===== src/rtl/anita3_buffer_manager.sv =====
`timescale 1ns / 1ps
// ANITA-3 digitizer hold-buffer allocator.
// Assigns buffers to triggers, drives the digitize strobe and keeps housekeeping counters.
module anita3_buffer_manager #(
    parameter int DIGITIZE_CYCLES = 8,
    parameter int GAP_CYCLES      = 4,
    parameter int COUNT_WIDTH     = 16
) (
    input  logic                   clk125_i,
    input  logic                   rst_i,
    input  logic                   trig_i,
    input  logic [3:0]             trig_source_i,
    input  logic                   clear_i,
    input  logic [1:0]             clear_buffer_i,
    input  logic                   clear_all_i,
    input  logic                   count_reset_i,
    output logic                   digitize_o,
    output logic [1:0]             digitize_buffer_o,
    output logic [3:0]             digitize_source_o,
    output logic [3:0]             buffer_status_o,
    output logic                   busy_o,
    output logic                   full_o,
    output logic [COUNT_WIDTH-1:0] dead_count_o,
    output logic [COUNT_WIDTH-1:0] drop_count_o
);

    localparam int MAX_CYCLES = (DIGITIZE_CYCLES > GAP_CYCLES) ?
                                DIGITIZE_CYCLES : GAP_CYCLES;
    localparam int TW = $clog2(MAX_CYCLES);

    typedef enum logic [1:0] {
        IDLE,
        DIGITIZE,
        GAP
    } state_t;

    state_t         state;
    logic [TW-1:0]  timer;
    logic [3:0]     held;
    logic [1:0]     next_ptr;
    logic [1:0]     sel;
    logic [1:0]     cand;
    logic           found;
    logic           accept;
    logic           drop;
    logic [3:0]     clr_mask;
    logic [3:0]     set_mask;

    assign full_o          = &held;
    assign busy_o          = (state != IDLE);
    assign buffer_status_o = held;

    // A trigger is taken only from IDLE with a free buffer and no abort pending.
    assign accept = (state == IDLE) && trig_i && !full_o && !clear_all_i;
    assign drop   = trig_i && !accept;

    assign clr_mask = clear_i ? (4'b0001 << clear_buffer_i) : 4'b0000;
    assign set_mask = accept ? (4'b0001 << sel) : 4'b0000;

    // Round-robin search for the first free buffer starting at next_ptr.
    always_comb begin
        sel   = next_ptr;
        cand  = next_ptr;
        found = 1'b0;
        for (int i = 0; i < 4; i++) begin
            cand = next_ptr + 2'(i);
            if (!found && !held[cand]) begin
                sel   = cand;
                found = 1'b1;
            end
        end
    end

    // Strobe sequencer: fixed-width digitize pulse followed by a fixed gap.
    always_ff @(posedge clk125_i or posedge rst_i) begin
        if (rst_i) begin
            state             <= IDLE;
            timer             <= '0;
            digitize_o        <= 1'b0;
            digitize_buffer_o <= 2'd0;
            digitize_source_o <= 4'd0;
        end else if (clear_all_i) begin
            state      <= IDLE;
            timer      <= '0;
            digitize_o <= 1'b0;
        end else begin
            unique case (state)
                IDLE: begin
                    timer <= '0;
                    if (accept) begin
                        state             <= DIGITIZE;
                        digitize_o        <= 1'b1;
                        digitize_buffer_o <= sel;
                        digitize_source_o <= trig_source_i;
                    end
                end
                DIGITIZE: begin
                    if (timer == TW'(DIGITIZE_CYCLES - 1)) begin
                        state      <= GAP;
                        timer      <= '0;
                        digitize_o <= 1'b0;
                    end else begin
                        timer <= timer + 1'b1;
                    end
                end
                GAP: begin
                    if (timer == TW'(GAP_CYCLES - 1)) begin
                        state <= IDLE;
                        timer <= '0;
                    end else begin
                        timer <= timer + 1'b1;
                    end
                end
                default: begin
                    state      <= IDLE;
                    timer      <= '0;
                    digitize_o <= 1'b0;
                end
            endcase
        end
    end

    // Hold map: releases apply before the new allocation so both land together.
    always_ff @(posedge clk125_i or posedge rst_i) begin
        if (rst_i) begin
            held     <= 4'b0000;
            next_ptr <= 2'd0;
        end else if (clear_all_i) begin
            held     <= 4'b0000;
            next_ptr <= 2'd0;
        end else begin
            held <= (held & ~clr_mask) | set_mask;
            if (accept) begin
                next_ptr <= sel + 2'd1;
            end
        end
    end

    // Saturating deadtime and dropped-trigger counters.
    always_ff @(posedge clk125_i or posedge rst_i) begin
        if (rst_i) begin
            dead_count_o <= '0;
            drop_count_o <= '0;
        end else if (count_reset_i) begin
            dead_count_o <= '0;
            drop_count_o <= '0;
        end else begin
            if (full_o && (dead_count_o != '1)) begin
                dead_count_o <= dead_count_o + 1'b1;
            end
            if (drop && (drop_count_o != '1)) begin
                drop_count_o <= drop_count_o + 1'b1;
            end
        end
    end

endmodule

===== config.mk =====
export PLATFORM = ihp-sg13g2
export DESIGN_NAME = anita3_buffer_manager
export DESIGN_NICKNAME = d
export VERILOG_FILES = /design/src/rtl/anita3_buffer_manager.sv
export SDC_FILE = /design/constraint.sdc
export NUM_CORES = 1
export LEC_CHECK = 0
export ABC_AREA = 1
export BUFFER_PORTS_ARGS = -buffer_cell sg13g2_buf_2
export CORE_MARGIN = 18
export CORE_UTILIZATION = 55
export DETAILED_ROUTE_END_ITERATION = 12
export HOLD_SLACK_MARGIN = 0.08
export PLACE_DENSITY_LB_ADDON = 0.25
export SETUP_SLACK_MARGIN = 0.4
export SYNTH_ARGS = -nofsm -noshare
export SYNTH_HDL_FRONTEND = slang
export SYNTH_SLANG_ARGS = --single-unit

===== constraint.sdc =====
create_clock -name clk125_i -period 2.01 [get_ports clk125_i]
set_input_delay 0.201 -clock clk125_i [delete_from_list [all_inputs] [get_ports clk125_i]]
set_output_delay 0.201 -clock clk125_i [all_outputs]
set_load 0.01 [all_outputs]

# --- Word-level counts from Yosys, hierarchy flattened ---
# Index checks and enable logic that the tools add are counted.
word_totals:
  regBits: 50
  latchBits: 0
  mem_bits_rw: 0
  rom_bits: 0
  input_bits: 12
  output_inout_bits: 45
  wordCells: 98
  memories: 0
op_classes:
  n_addsub: 7
  multipliers: 0
  n_div: 0
  order_cmp: 4
  eq_ne: 10
  shifts: 2
  mux: 36
  bitwise: 4
  reduce_logical: 26
ops:
  columns: ["operator", "count"]
  rows:
  - ["2-to-1 mux 16 bit", 4]
  - ["adder 16 x 1 -> 16 bit, second input constant", 2]
  - ["inequality test 16 bit, second input constant", 2]
  - ["2-to-1 mux 2 bit", 9]
  - ["less-than comparator 2 x 3 -> 1 bit, second input constant", 4]
  - ["2-to-1 mux 4 bit", 3]
  - ["2-to-1 mux 1 bit", 10]
  - ["logical AND 1 bit", 9]
  - ["2-to-1 mux 3 bit", 3]
  - ["inequality test 3 bit, second input constant", 3]
  - ["AND reduction 3 bit", 3]
  - ["binary-select mux 1 bit (select 2 bit)", 4]
  - ["zero test 1 bit", 8]
  - ["nonzero test 2 bit", 4]
  - ["left shift 1 x 2 -> 4 bit, first input constant", 2]
  - ["case mux 2 bit (3 select lines)", 1]
  - ["case mux 3 bit (2 select lines)", 1]
  - ["adder 2 x 1 -> 2 bit, second input constant", 2]
  - ["adder 2 bit, second input constant", 2]
  - ["AND 4 bit", 1]
  - ["inverter 4 bit", 1]
  - ["OR 4 bit", 1]
  - ["AND reduction 4 bit", 1]
  - ["adder 3 x 1 -> 3 bit, second input constant", 1]
  - ["other kinds (8)", 8]

# --- Longest topological paths before layout ---
# Gate-level depths: netlist of the first run.
depth:
  ltp_word: 16
  depth_mapped: 15
  depth_no_buf: 15

# --- Worst setup path after synthesis of the first run ---
# No wires, ideal clock.
synth_path:
  path_type: "register to register"
  from: "register drop_count_o[0]"
  to: "register drop_count_o[4]"
  setup_time_ns: 0.120
  arrival_ns: 1.551
  required_ns: 1.890
  slack_ns: 0.339
  path_stages_with_launch: 13
  n_path_buf: 2
  period_less_slack_ns: 1.671
  path_cell_list: "dfrbpq_1 -> nand2_2 -> nor3_2 -> nand4_1 -> nor3_2 -> nand4_1 -> nor3_2 -> nand3_1 -> buf_4 -> nand2_2 -> buf_8 -> nand3_1 -> nand2_1"
synth_between:
  elab_chain_cells: 3
  elab_cells_between_ends: 6
  classes_between: "1 x add/sub; 1 x eq/ne; 2 x mux; 2 x reduce/logical"
synth_rtl:
  columns: ["item", "line", "text"]
  rows:
  - ["from (decl)", "24", "output logic [COUNT_WIDTH-1:0] drop_count_o"]
  - ["from (signal assigned)", "152", "drop_count_o <= drop_count_o + 1'b1;"]
  - ["adder 16 x 1 -> 16 bit or inequality test 16 bit (tied branches)", "152, 151", null]
  - ["2-to-1 mux 16 bit or logical AND 1 bit (tied branches)", "151", "if (drop && (drop_count_o != '1)) begin"]
  - ["2-to-1 mux 16 bit or nonzero test 2 bit (tied branches)", null, null]
# Several ways; a longest one is shown, not always the timed one. The select of a mux whose other input is x is not followed.
# A chain may end at the register's enable or synchronous reset.

# --- Worst setup path after layout of the first run ---
layout_path:
  from: "register dead_count_o[0]"
  to: "register dead_count_o[2]"
layout_between:
  elab_chain_cells: 3
  elab_cells_between_ends: 6
  classes_between: "1 x add/sub; 1 x eq/ne; 2 x mux; 2 x reduce/logical"
layout_rtl:
  columns: ["item", "line", "text"]
  rows:
  - ["from (decl)", "23", "output logic [COUNT_WIDTH-1:0] dead_count_o,"]
  - ["from (signal assigned)", "149", "dead_count_o <= dead_count_o + 1'b1;"]
  - ["adder 16 x 1 -> 16 bit or inequality test 16 bit (tied branches)", "149, 148", null]
  - ["2-to-1 mux 16 bit or logical AND 1 bit (tied branches)", "148", "if (full_o && (dead_count_o != '1)) begin"]
  - ["2-to-1 mux 16 bit or nonzero test 2 bit (tied branches)", null, null]
# Several ways; a longest one is shown, not always the timed one. The select of a mux whose other input is x is not followed.

==> results of run 1 <==
[cell usage after synthesis, drive strengths merged (2+ instances only)]
library cell	count
nor3	10
nand4	21
buf	15
xnor2	11
o21ai	18
nor2	30
nand2	67
a21oi	16
nor4	4
nor2b	7
xor2	3
and2	2
dfrbpq	50
mux2	5
nand2b	3
a21o	2
inv	43
nand3	38
[power by group through the flow]
stage	Combinational [mW]	Sequential [mW]	Clock [mW]
6_report	0.569	1.58	0.405
2_1_floorplan	0.334	1.60	0
4_1_cts	0.513	1.58	0.416
3_3_place_gp	0.487	1.60	0
3_5_place_dp	0.495	1.60	0
5_1_grt	0.639	1.59	0.453
[cell families after synthesis]
| kind of cell | after synthesis | synth area share [%] |
|---|---|---|
| XOR/XNOR | 14 | 3.993 |
| AND/OR/NAND/NOR | 185 | 31.91 |
| multiplexers | 5 | 1.783 |
| buffers and inverters | 58 | 7.629 |
| AO/OA/AOI/OAI | 36 | 6.560 |
| flip-flops | 50 | 48.13 |
[sequential cells by signal (all words and copies together) (netlist names)]
signal             count
digitize_buffer_o      2
digitize_source_o      4
drop_count_o          16
buffer_status_o        4
next_ptr               2
state                  2
timer                  3
digitize_o             1
dead_count_o          16
[how the worst max path moves through the flow]
stage / end / slack [ns]
after floorplan: drop_count_o[4] / 0.37
after global placement: dead_count_o[3] / 0.26
after detailed placement: dead_count_o[5] / 0.17
after CTS: drop_count_o[8] / 0.41
after global routing: dead_count_o[2] / 0.09
final: dead_count_o[2] / 0.16
[layout by cell type, fill, tap and decap left out, drive strengths merged, types with 3 or more instances in the layout]
cell,count
nand2,67
inv,49
nor4,4
a21oi,16
mux2,5
xor2,3
nor2b,7
nor3,10
nand3,38
nor2,30
nand4,21
buf,160
dfrbpq,50
o21ai,18
xnor2,11
nand2b,3
[metrics by stage]
stage	instances	area (um2)	util, %
4_1_cts	473	6138	68.00
3_3_place_gp	425	5723	63.40
5_1_grt	499	6597	73.09
3_5_place_dp	425	5723	63.40
2_1_floorplan	348	5115	-
6_report	499	6597	73.09
[final cells by class]
class                   count  area (um2)  share of cell area [%]
clock buffers              10       137.9                   2.090
clock inverters             6       32.66                  0.4950
inverters                  43       239.5                   3.630
multi-input cells         240        2379                   36.06
flip-flops and latches     50        2462                   37.32
repair buffers            150        1346                   20.41
[worst reg2reg max path, delay by kind of cell, from the launching register on]
| family | cells | stage delay [ns] |
|---|---|---|
| buffers and inverters | 3 | 0.34 |
| DFF | 1 | 0.20 |
| and+or+nand+nor | 10 | 1.19 |
[timing repair]
action                                  CTS  global route
gates resized for setup                   3            56
endpoints found under the setup margin   28            39
hold endpoints to repair                  0             0
setup buffers                            32            26
cloned                                    0             0
pin swaps                                 9            26
[layer usage]
| metal | wire length, um | track usage (%) | vias up |
|---|---|---|---|
| Metal1 | - | - | 1489 |
| Metal2 | 6125 | 20.70 | 1255 |
| Metal3 | 4148 | 11.50 | 105 |
| Metal4 | 566 | 0.05439 | 0 |
| Metal5 | 0 | 0 | - |
==> impl_metrics.csv, run 1 <==
group,metric,value,unit
outcome,status,"completed",
worst_setup_path,cp-end-kind,"register",
yosys,postSynthAreaPerCell,14.62,um2
timing,worst_pin_slew,0.2375,ns
power,seqPwrFrac,61.9,%
yosys,synth_seq_area_share,48.13,%
timing,slew_headroom,90.53,%
cells_and_area,drive_above_1_share,26.65,%
power,p_int,1.954,mW
timing,timing.final.ws_setup,0.1606,ns
global_route,grtUsageTotal,7.763,%
die,die_y,132.2,um
worst_setup_path,reg2reg_slack,0.16,ns
run,max_cap_viol_count,0,
timing,fin_crit_sh,92.01,%
placement,place_congestion,0.4835,
yosys,ys_types,29,
placement,dp.final_hpwl,7.106,mm
global_route,antenna_found_initial,0,
drt,vias_per_cell,5.709,
worst_setup_path,cp.depth,13,
worst_setup_path,cp.arrival,1.97,ns
worst_setup_path,r2r-start,"dead_count_o[0]",
worst_setup_path,critPathMaxStageDelay,0.20,ns
yosys,synth_area_leaders,"dfrbpq_1 48%, nand2_1 9.1%, nand3_1 6.8%",
power,clockPowerShare,15.9,%
timing,drv_fanout,0,
cts,clk_pin_slew,0.05,ns
worst_setup_path,crit_chain,"nand2_2 -> nor3_2 -> nand4_1 -> buf_1 -> nor3_2 -> nand4_1 -> nor3_2 -> nand3_1 -> buf_4 -> nand2_2 -> buf_1 -> nand2_1 -> nor2b_1",
cts,htreeDepth,3,
cells_and_area,nFillCells,423,
worst_setup_path,critPathLaunch,"dead_count_o[0]",
power,switching_share,23.46,%
worst_setup_path,cp_max_fo,4,
yosys,synth_top_area_cell,"dfrbpq_1",
worst_setup_path,r2r-end,"dead_count_o[2]",
cts,cts_tree,"built",
drt,firstDrtPassIters,4,
timing,hold_viol,0,
power,design_power_total,2.554,mW
timing,finalHoldWorstSlack,0.1166,ns
timing,slew_violations,0,
cells_and_area,antenna_cells,0,
power,power.leakage,190.6,nW
global_route,grt_pass1_wl,15.66,mm
die,die_w,132.2,um
yosys,synth_top_cell_area_share,48.13,%
timing,setup_viol,0,
hold_path,holdCritPathClass,"in -> reg",
cts,cts-root-buf,"buf_4",
die,pin_count,57,
timing,finalClockSkew,0.007239,ns
cts,hold_buffers,0,
global_route,first_global_vias,2671,
placement,port_buffers,56,
worst_setup_path,path_class,"reg -> reg",
power,p_sw,599.2,uW
worst_setup_path,critPathSlowestCell,"dfrbpq_2",
yosys,synth-warning-count,1,
hold_path,min_path_cells,2,
power,vdd_drop_max,3426,uV
die,std_cell_rows,25,
cts,clkLatencyLatePin,0.24,ns
yosys,syn_inst,348,
worst_setup_path,worst_ep_required_time,2.13,ns
drt,drc,0,
timing,finalSetupTns,0,ns
die,start_util,56.38,%
yosys,ys_dominant_reg_cell,"dfrbpq_1",
worst_setup_path,cp_top_family,"simple AND/OR/NAND/NOR gates",
worst_setup_path,cp-start-kind,"register",
global_route,overflow,0,
worst_setup_path,path_buf_inv,3,
timing,grt_setup_unrepaired,"yes",
cts,cts.path.max_buffers,2,
drt,wire_per_inst,21.73,um
hold_path,min_to,"drop_count_o[15]",
placement,post-place-ws,0.1720,ns
die,core_area,0.009027,mm2
drt,drt_wl_total,10.84,mm
power,share_comb_of_total_power,22.3,%
yosys,syn_area,0.005089,mm2
die,die_area,0.01748,mm2
worst_setup_path,reg2regPathDepth,13,
cells_and_area,area.growth.synth_to_final,29.63,%
worst_setup_path,path_common_cell,"nor3_2",
cells_and_area,num-nets-final,506,
power,power_density,387.1,mW/mm2
cts,cts.sinks,50,
global_route,grt_max_degree,9,
timing,clock.fmax,0.5407,GHz
timing,layout_min_cycle_time,1.849,ns
yosys,synth_fp_nets,360,
drt,first_iter_violations,234,
cts,cts_buffers,9,
drt,num_vias,2849,
hold_path,min-delay-start,"count_reset_i",
die,tap_cells,0,
drt,antenna_left,0,
yosys,synth_seq_cells,50,
Note: power is estimated with default switching activity, not from simulation.
==> run 2, diff against run 1 <==
--- a/config.mk
+++ b/config.mk
@@ -9,6 +9,7 @@
 export BUFFER_PORTS_ARGS = -buffer_cell sg13g2_buf_2
 export CORE_MARGIN = 18
 export CORE_UTILIZATION = 55
+export CTS_BUF_LIST = sg13g2_buf_4 sg13g2_buf_8 sg13g2_buf_16
 export DETAILED_ROUTE_END_ITERATION = 12
 export HOLD_SLACK_MARGIN = 0.08
 export PLACE_DENSITY_LB_ADDON = 0.25
==> run 2 against run 1 <==
Core utilization about the same. Die area unchanged. Final cell count is the same. Highest routed layer unchanged. Cell area about the same. Count of clock-buffer cells in the layout is 1 lower. Register-to-register slack is essentially flat. Largest power group unchanged. Critical path type unchanged. Critical path depth stayed put. Clock skew is 0.0012 ns higher.
==> impl_metrics.csv, run 2 (synthesized netlist as in run 1, its figures left out) <==
group,metric,value,unit
outcome,status,"completed",
cells_and_area,area.growth.synth_to_final,29.59,%
run,max_cap_viol_count,0,
timing,drv_fanout,0,
hold_path,min_path_cells,2,
timing,slew_violations,0,
die,tap_cells,0,
worst_setup_path,reg2regPathDepth,13,
placement,port_buffers,56,
die,pin_count,57,
worst_setup_path,cp.arrival,1.97,ns
power,p_int,1.950,mW
power,power_density,386.7,mW/mm2
timing,slew_headroom,90.53,%
cells_and_area,final_area,0.006595,mm2
power,clockPowerShare,15.8,%
cts,hold_buffers,0,
timing,grt_setup_unrepaired,"yes",
die,die_area,0.01748,mm2
cells_and_area,drive_above_1_share,26.65,%
hold_path,min-delay-start,"count_reset_i",
timing,finalSetupTns,0,ns
timing,fin_crit_sh,92.04,%
power,switching_share,23.52,%
worst_setup_path,cp-end-kind,"register",
drt,drt_wl_total,10.85,mm
global_route,first_global_vias,2671,
cts,clkLatencyLatePin,0.24,ns
power,seqPwrFrac,61.9,%
worst_setup_path,crit_chain,"nand2_2 -> nor3_2 -> nand4_1 -> buf_1 -> nor3_2 -> nand4_1 -> nor3_2 -> nand3_1 -> buf_4 -> nand2_2 -> buf_1 -> nand2_1 -> nor2b_1",
placement,dpl_cell_area,0.005723,mm2
power,share_comb_of_total_power,22.3,%
drt,vias_per_cell,5.721,
die,start_util,56.38,%
timing,hold_viol,0,
cts,cts.sinks,50,
die,die_w,132.2,um
timing,timing.final.ws_setup,0.1599,ns
drt,drc,0,
cells_and_area,top_regs,"dead_count_o (16), drop_count_o (16)",
placement,post-place-ws,0.1720,ns
drt,wire_per_inst,21.75,um
worst_setup_path,r2r-start,"dead_count_o[0]",
worst_setup_path,path_common_cell,"nor3_2",
drt,first_iter_violations,228,
timing,finalClockSkew,0.008434,ns
worst_setup_path,cp_top_family,"simple AND/OR/NAND/NOR gates",
cells_and_area,final_common_cell,"buf_1",
timing,clock.fmax,0.5405,GHz
cts,cts-root-buf,"buf_4",
power,p_sw,599.9,uW
drt,firstDrtPassIters,4,
cts,htreeDepth,3,
global_route,grtUsageTotal,7.763,%
worst_setup_path,r2r-end,"dead_count_o[2]",
cts,cts_tree,"built",
hold_path,holdCritPathClass,"in -> reg",
cells_and_area,mostFrequentLayoutCells,"78 x buf_1, 62 x buf_2, 47 x inv_1, 47 x nand2_1, 43 x dfrbpq_1",
drt,wl_metal3,4.165,mm
timing,layout_min_cycle_time,1.850,ns
timing,worst_pin_slew,0.2374,ns
worst_setup_path,cp_max_fo,4,
cts,clk_pin_slew,0.05,ns
worst_setup_path,critPathMaxStageDelay,0.20,ns
cells_and_area,num-nets-final,506,
placement,dp.cells,425,
die,die_y,132.2,um
worst_setup_path,worst_ep_required_time,2.13,ns
global_route,antenna_found_initial,0,
worst_setup_path,critPathSlowestCell,"dfrbpq_2",
worst_setup_path,path_class,"reg -> reg",
cells_and_area,fin_cells,499,
power,power.leakage,190.5,nW
worst_setup_path,path_buf_inv,3,
worst_setup_path,cp-start-kind,"register",
drt,antenna_left,0,
hold_path,min_to,"drop_count_o[15]",
drt,num_vias,2855,
worst_setup_path,reg2reg_slack,0.16,ns
drt,route.metal4.wl,602,um
global_route,overflow,0,
cts,cts_buffers,9,
global_route,grt_max_degree,9,
die,core_area,0.009027,mm2
worst_setup_path,critPathLaunch,"dead_count_o[0]",
placement,dp.final_hpwl,7.106,mm
drt,wl_metal2,6.086,mm
timing,setup_viol,0,
global_route,grt_pass1_wl,15.66,mm
placement,place_congestion,0.4835,
die,std_cell_rows,25,
cells_and_area,finish.utilization,73.07,%
power,vdd_drop_max,3427,uV
cells_and_area,antenna_cells,0,
cts,cts.path.max_buffers,2,
==> run 2: layout make-up <==
class | count | area (um2)
clock buffers | 9 | 130.6
flip-flops and latches | 50 | 2462
fillers | 424 | 2431
inverters | 43 | 239.5
multi-input cells | 240 | 2379
repair buffers | 150 | 1346
clock inverters | 7 | 38.10
==> run 2: worst max-delay path by stage <==
stage / depth (start not counted) / endpoint
5_1_grt: 13 / dead_count_o[2]
4_1_cts: 17 / drop_count_o[8]
3_3_place_gp: 11 / dead_count_o[3]
3_5_place_dp: 11 / dead_count_o[5]
2_1_floorplan: 12 / drop_count_o[4]
6_report: 13 / dead_count_o[2]
==> run 2: metrics by stage <==
stage	power, mW	hold slack, ns
2_1_floorplan	1.938	0.2487
3_3_place_gp	2.084	0.2618
3_5_place_dp	2.097	0.2701
4_1_cts	2.504	0.09643
5_1_grt	2.677	0.09532
6_report	2.550	0.1164
==> run 2: routing by layer <==
metal   share of wire [%]  track usage (%)
Metal5                  0                0
Metal4                5.5          0.05439
Metal3                 38            11.50
Metal2                 56            20.70
==> run 2: power groups by stage <==
stage | registers [mW] | logic, mW | clock network [mW]
6_report | 1.58 | 0.568 | 0.403
2_1_floorplan | 1.60 | 0.334 | 0
5_1_grt | 1.59 | 0.639 | 0.449
3_5_place_dp | 1.60 | 0.495 | 0
3_3_place_gp | 1.60 | 0.487 | 0
4_1_cts | 1.58 | 0.513 | 0.412
==> run 2: what timing repair did <==
action / 4_1_cts / 5_1_grt
endpoints found under the setup margin: 28 / 39
hold endpoints to repair: 0 / 0
setup buffers: 32 / 26
pin swaps: 9 / 26
resized for setup: 3 / 56
==> run 2: worst reg2reg max path, stage delays in order (launching register included) <==
cell and delay (ns):
dfrbpq_2 0.20, nand2_2 0.08, nor3_2 0.12, nand4_1 0.18, buf_1 0.12, nor3_2 0.12, nand4_1 0.19, nor3_2 0.15
nand3_1 0.13, buf_4 0.12, nand2_2 0.06, buf_1 0.10, nand2_1 0.07, nor2b_1 0.08
==> run 3, diff against run 2 <==
--- a/config.mk
+++ b/config.mk
@@ -5,14 +5,14 @@
 export SDC_FILE = /design/constraint.sdc
 export NUM_CORES = 1
 export LEC_CHECK = 0
-export ABC_AREA = 1
-export BUFFER_PORTS_ARGS = -buffer_cell sg13g2_buf_2
+export BUFFER_PORTS_ARGS = -buffer_cell sg13g2_buf_1
 export CORE_MARGIN = 18
 export CORE_UTILIZATION = 55
 export CTS_BUF_LIST = sg13g2_buf_4 sg13g2_buf_8 sg13g2_buf_16
 export DETAILED_ROUTE_END_ITERATION = 12
 export HOLD_SLACK_MARGIN = 0.08
 export PLACE_DENSITY_LB_ADDON = 0.25
+export RECOVER_POWER = 50
 export SETUP_SLACK_MARGIN = 0.4
 export SYNTH_ARGS = -nofsm -noshare
 export SYNTH_HDL_FRONTEND = slang
==> run 3 against run 2 <==
Maximum frequency grew 27%. Worst hold slack gained 0.040 ns. Global-route usage shrank 0.54 points. Largest power group unchanged. Largest cell class unchanged. Die area shrank 5.4%. Core utilization shrank 8.7 points.
==> impl_metrics.csv, run 3 <==
group,metric,value,unit
global_route,overflow,0,
placement,place_congestion,0.4814,
timing,layout_min_cycle_time,1.455,ns
yosys,syn_area,0.004714,mm2
timing,grt_setup_unrepaired,"no",
drt,wl_metal2,4.628,mm
placement,port_buffers,56,
drt,drt_wl_total,8.271,mm
worst_setup_path,worst_ep_required_time,2.13,ns
yosys,synth-warning-count,1,
worst_setup_path,path_class,"reg -> reg",
cells_and_area,nFillCells,432,
global_route,grt_pass1_wl,13.47,mm
cells_and_area,area.growth.synth_to_final,14.24,%
cells_and_area,final_area,0.005385,mm2
die,tap_cells,0,
die,die_w,128.6,um
worst_setup_path,cp-start-kind,"register",
drt,vias_per_cell,6.014,
power,clockPowerShare,20.0,%
power,p_int,1.648,mW
timing,clock.fmax,0.6872,GHz
cells_and_area,final_common_cell,"buf_1",
timing,slew_violations,0,
cts,cts_tree,"built",
drt,num_vias,2213,
hold_path,holdCritPathClass,"in -> reg",
yosys,synth_top_area_cell,"dfrbpq_1",
placement,dp.cells,351,
power,vdd_drop_max,5253,uV
cts,hold_buffers,0,
cells_and_area,num-nets-final,376,
yosys,synth_seq_area_share,51.96,%
die,core_area,0.008361,mm2
cts,cts-root-buf,"buf_4",
timing,fin_crit_sh,72.40,%
power,share_comb_of_total_power,8.3,%
cells_and_area,mostFrequentLayoutCells,"77 x buf_1, 50 x dfrbpq_1, 27 x nor2_1, 26 x o21ai_1, 26 x a21oi_1",
die,std_cell_rows,24,
timing,finalHoldWorstSlack,0.1562,ns
global_route,antenna_found_initial,0,
cells_and_area,top_regs,"dead_count_o (16), drop_count_o (16)",
yosys,ys_types,28,
drt,route.metal4.wl,154,um
die,pin_count,57,
drt,drc,0,
timing,drv_fanout,0,
placement,dpl_cell_area,0.005206,mm2
cts,cts_buffers,9,
die,start_util,56.38,%
timing,slew_headroom,86.87,%
drt,wire_per_inst,22.48,um
drt,first_iter_violations,109,
cts,cts.sinks,50,
power,power_density,372.1,mW/mm2
cts,clkLatencyLatePin,0.23,ns
placement,post-place-ws,0.4451,ns
timing,finalSetupTns,0,ns
yosys,synth.most_common_cell,"dfrbpq_1",
timing,timing.final.ws_setup,0.5547,ns
yosys,ys_dominant_reg_cell,"dfrbpq_1",
power,design_power_total,2.004,mW
outcome,status,"completed",
timing,worst_pin_slew,0.3291,ns
cts,cts.path.max_buffers,2,
cts,clk_pin_slew,0.05,ns
global_route,grt_max_degree,9,
global_route,first_global_vias,2251,
placement,dp.final_hpwl,6.286,mm
yosys,synth_top_cell_area_share,51.96,%
timing,hold_viol,0,
yosys,postSynthAreaPerCell,16.66,um2
drt,wl_metal3,3.488,mm
timing,finalClockSkew,0.005052,ns
cells_and_area,antenna_cells,0,
yosys,synth_area_leaders,"dfrbpq_1 52%, a21oi_1 5.0%, o21ai_1 5.0%",
power,switching_share,17.75,%
cells_and_area,finish.utilization,64.41,%
drt,antenna_left,0,
yosys,synth_fp_nets,295,
yosys,synth_seq_cells,50,
power,seqPwrFrac,71.7,%
die,die_area,0.01653,mm2
worst_setup_path,cp-end-kind,"register",
yosys,synth_common_cells,"50 x dfrbpq_1, 27 x nor2_1, 26 x a21oi_1, 26 x o21ai_1, 17 x nand2_1",
power,p_sw,355.7,uW
yosys,syn_inst,283,
cells_and_area,fin_cells,368,
worst_setup_path,cp_max_fo,7,
drt,firstDrtPassIters,4,
global_route,grtUsageTotal,7.225,%
cts,post_cts_resized,0,
timing,setup_viol,0,
power,power.leakage,206.9,nW
worst_setup_path,cp.arrival,1.58,ns
cells_and_area,drive_above_1_share,3.533,%
cts,htreeDepth,3,
run,max_cap_viol_count,0,
die,die_y,128.6,um
[run 3: cell types whose count changed in the layout (fill, tap and decap cells not counted), moves of 8 or more]
cell / before / now
inv_1: 47 / 21
buf_2: 62 / 1
nand2_1: 47 / 17
a21oi_1: 14 / 26
nand2_2: 20 / 0
buf_8: 8 / 0
nor2_2: 10 / 0
or3_1: 0 / 10
nand4_1: 21 / 11
o21ai_1: 18 / 26
nand3_1: 38 / 15
[run 3: layout make-up]
| type | instances | area, um2 | area share [%] |
|---|---|---|---|
| Sequential cell | 50 | 2449 | 45.49 |
| Multi-Input combinational cell | 210 | 2123 | 39.42 |
| Timing Repair Buffer | 78 | 567.9 | 10.55 |
| Clock buffer | 9 | 130.6 | 2.426 |
| Inverter | 15 | 81.65 | 1.516 |
| Clock inverter | 6 | 32.66 | 0.6065 |
[run 3: power by group through the flow]
stage | registers (mW) | logic, mW | clock network [mW]
2_1_floorplan | 1.46 | 0.0965 | 0
4_1_cts | 1.44 | 0.169 | 0.413
3_5_place_dp | 1.46 | 0.166 | 0
6_report | 1.44 | 0.166 | 0.401
3_3_place_gp | 1.45 | 0.165 | 0
5_1_grt | 1.44 | 0.189 | 0.451
[run 3: path summary, 6_finish.rpt]
kind / startpoint / endpoint / slack [ns] / cells after the start
worst max register to register: dead_count_o[0] / dead_count_o[13] / 0.55 / 5
max in group asynchronous: rst_i / drop_count_o[0] / 1.19 / 4
worst min register to register: digitize_buffer_o[0] / digitize_buffer_o[0] / 0.29 / 2
min in group asynchronous: rst_i / dead_count_o[2] / 0.32 / 2
worst min-delay path: trig_source_i[2] / digitize_source_o[2] / 0.16 / 2
worst max-delay path: dead_count_o[0] / dead_count_o[13] / 0.55 / 5
[run 3: per-layer routing]
metal,global-route usage (%),up-vias,share of wire [%]
Metal1,-,1200,-
Metal2,19.49,983,56
Metal3,10.50,30,42
Metal4,0,0,1.9
Metal5,0,-,0
[run 3: repair_timing]
| action | 4_1_cts | 5_1_grt |
|---|---|---|
| hold endpoints to repair | 0 | 0 |
| setup buffers | 0 | 2 |
| setup endpoints to repair | 2 | 9 |
| pin swaps | 1 | 0 |
[run 3: worst max-delay path, cell delays in order (launching register included)]
cell	delay (ns)
dfrbpq_1	0.25
nand4_1	0.31
nor4_2	0.35
and2_2	0.21
a21o_1	0.11
and3_1	0.11
[run 3: logic make-up after synthesis]
| logic type | Yosys count | synth area share [%] |
|---|---|---|
| AND/OR/NAND/NOR | 133 | 26.79 |
| multiplexers | 9 | 3.464 |
| XOR/XNOR | 12 | 3.695 |
| flip-flops | 50 | 51.96 |
| AO/OA/AOI/OAI | 56 | 11.08 |
| buffers and inverters | 23 | 3.002 |
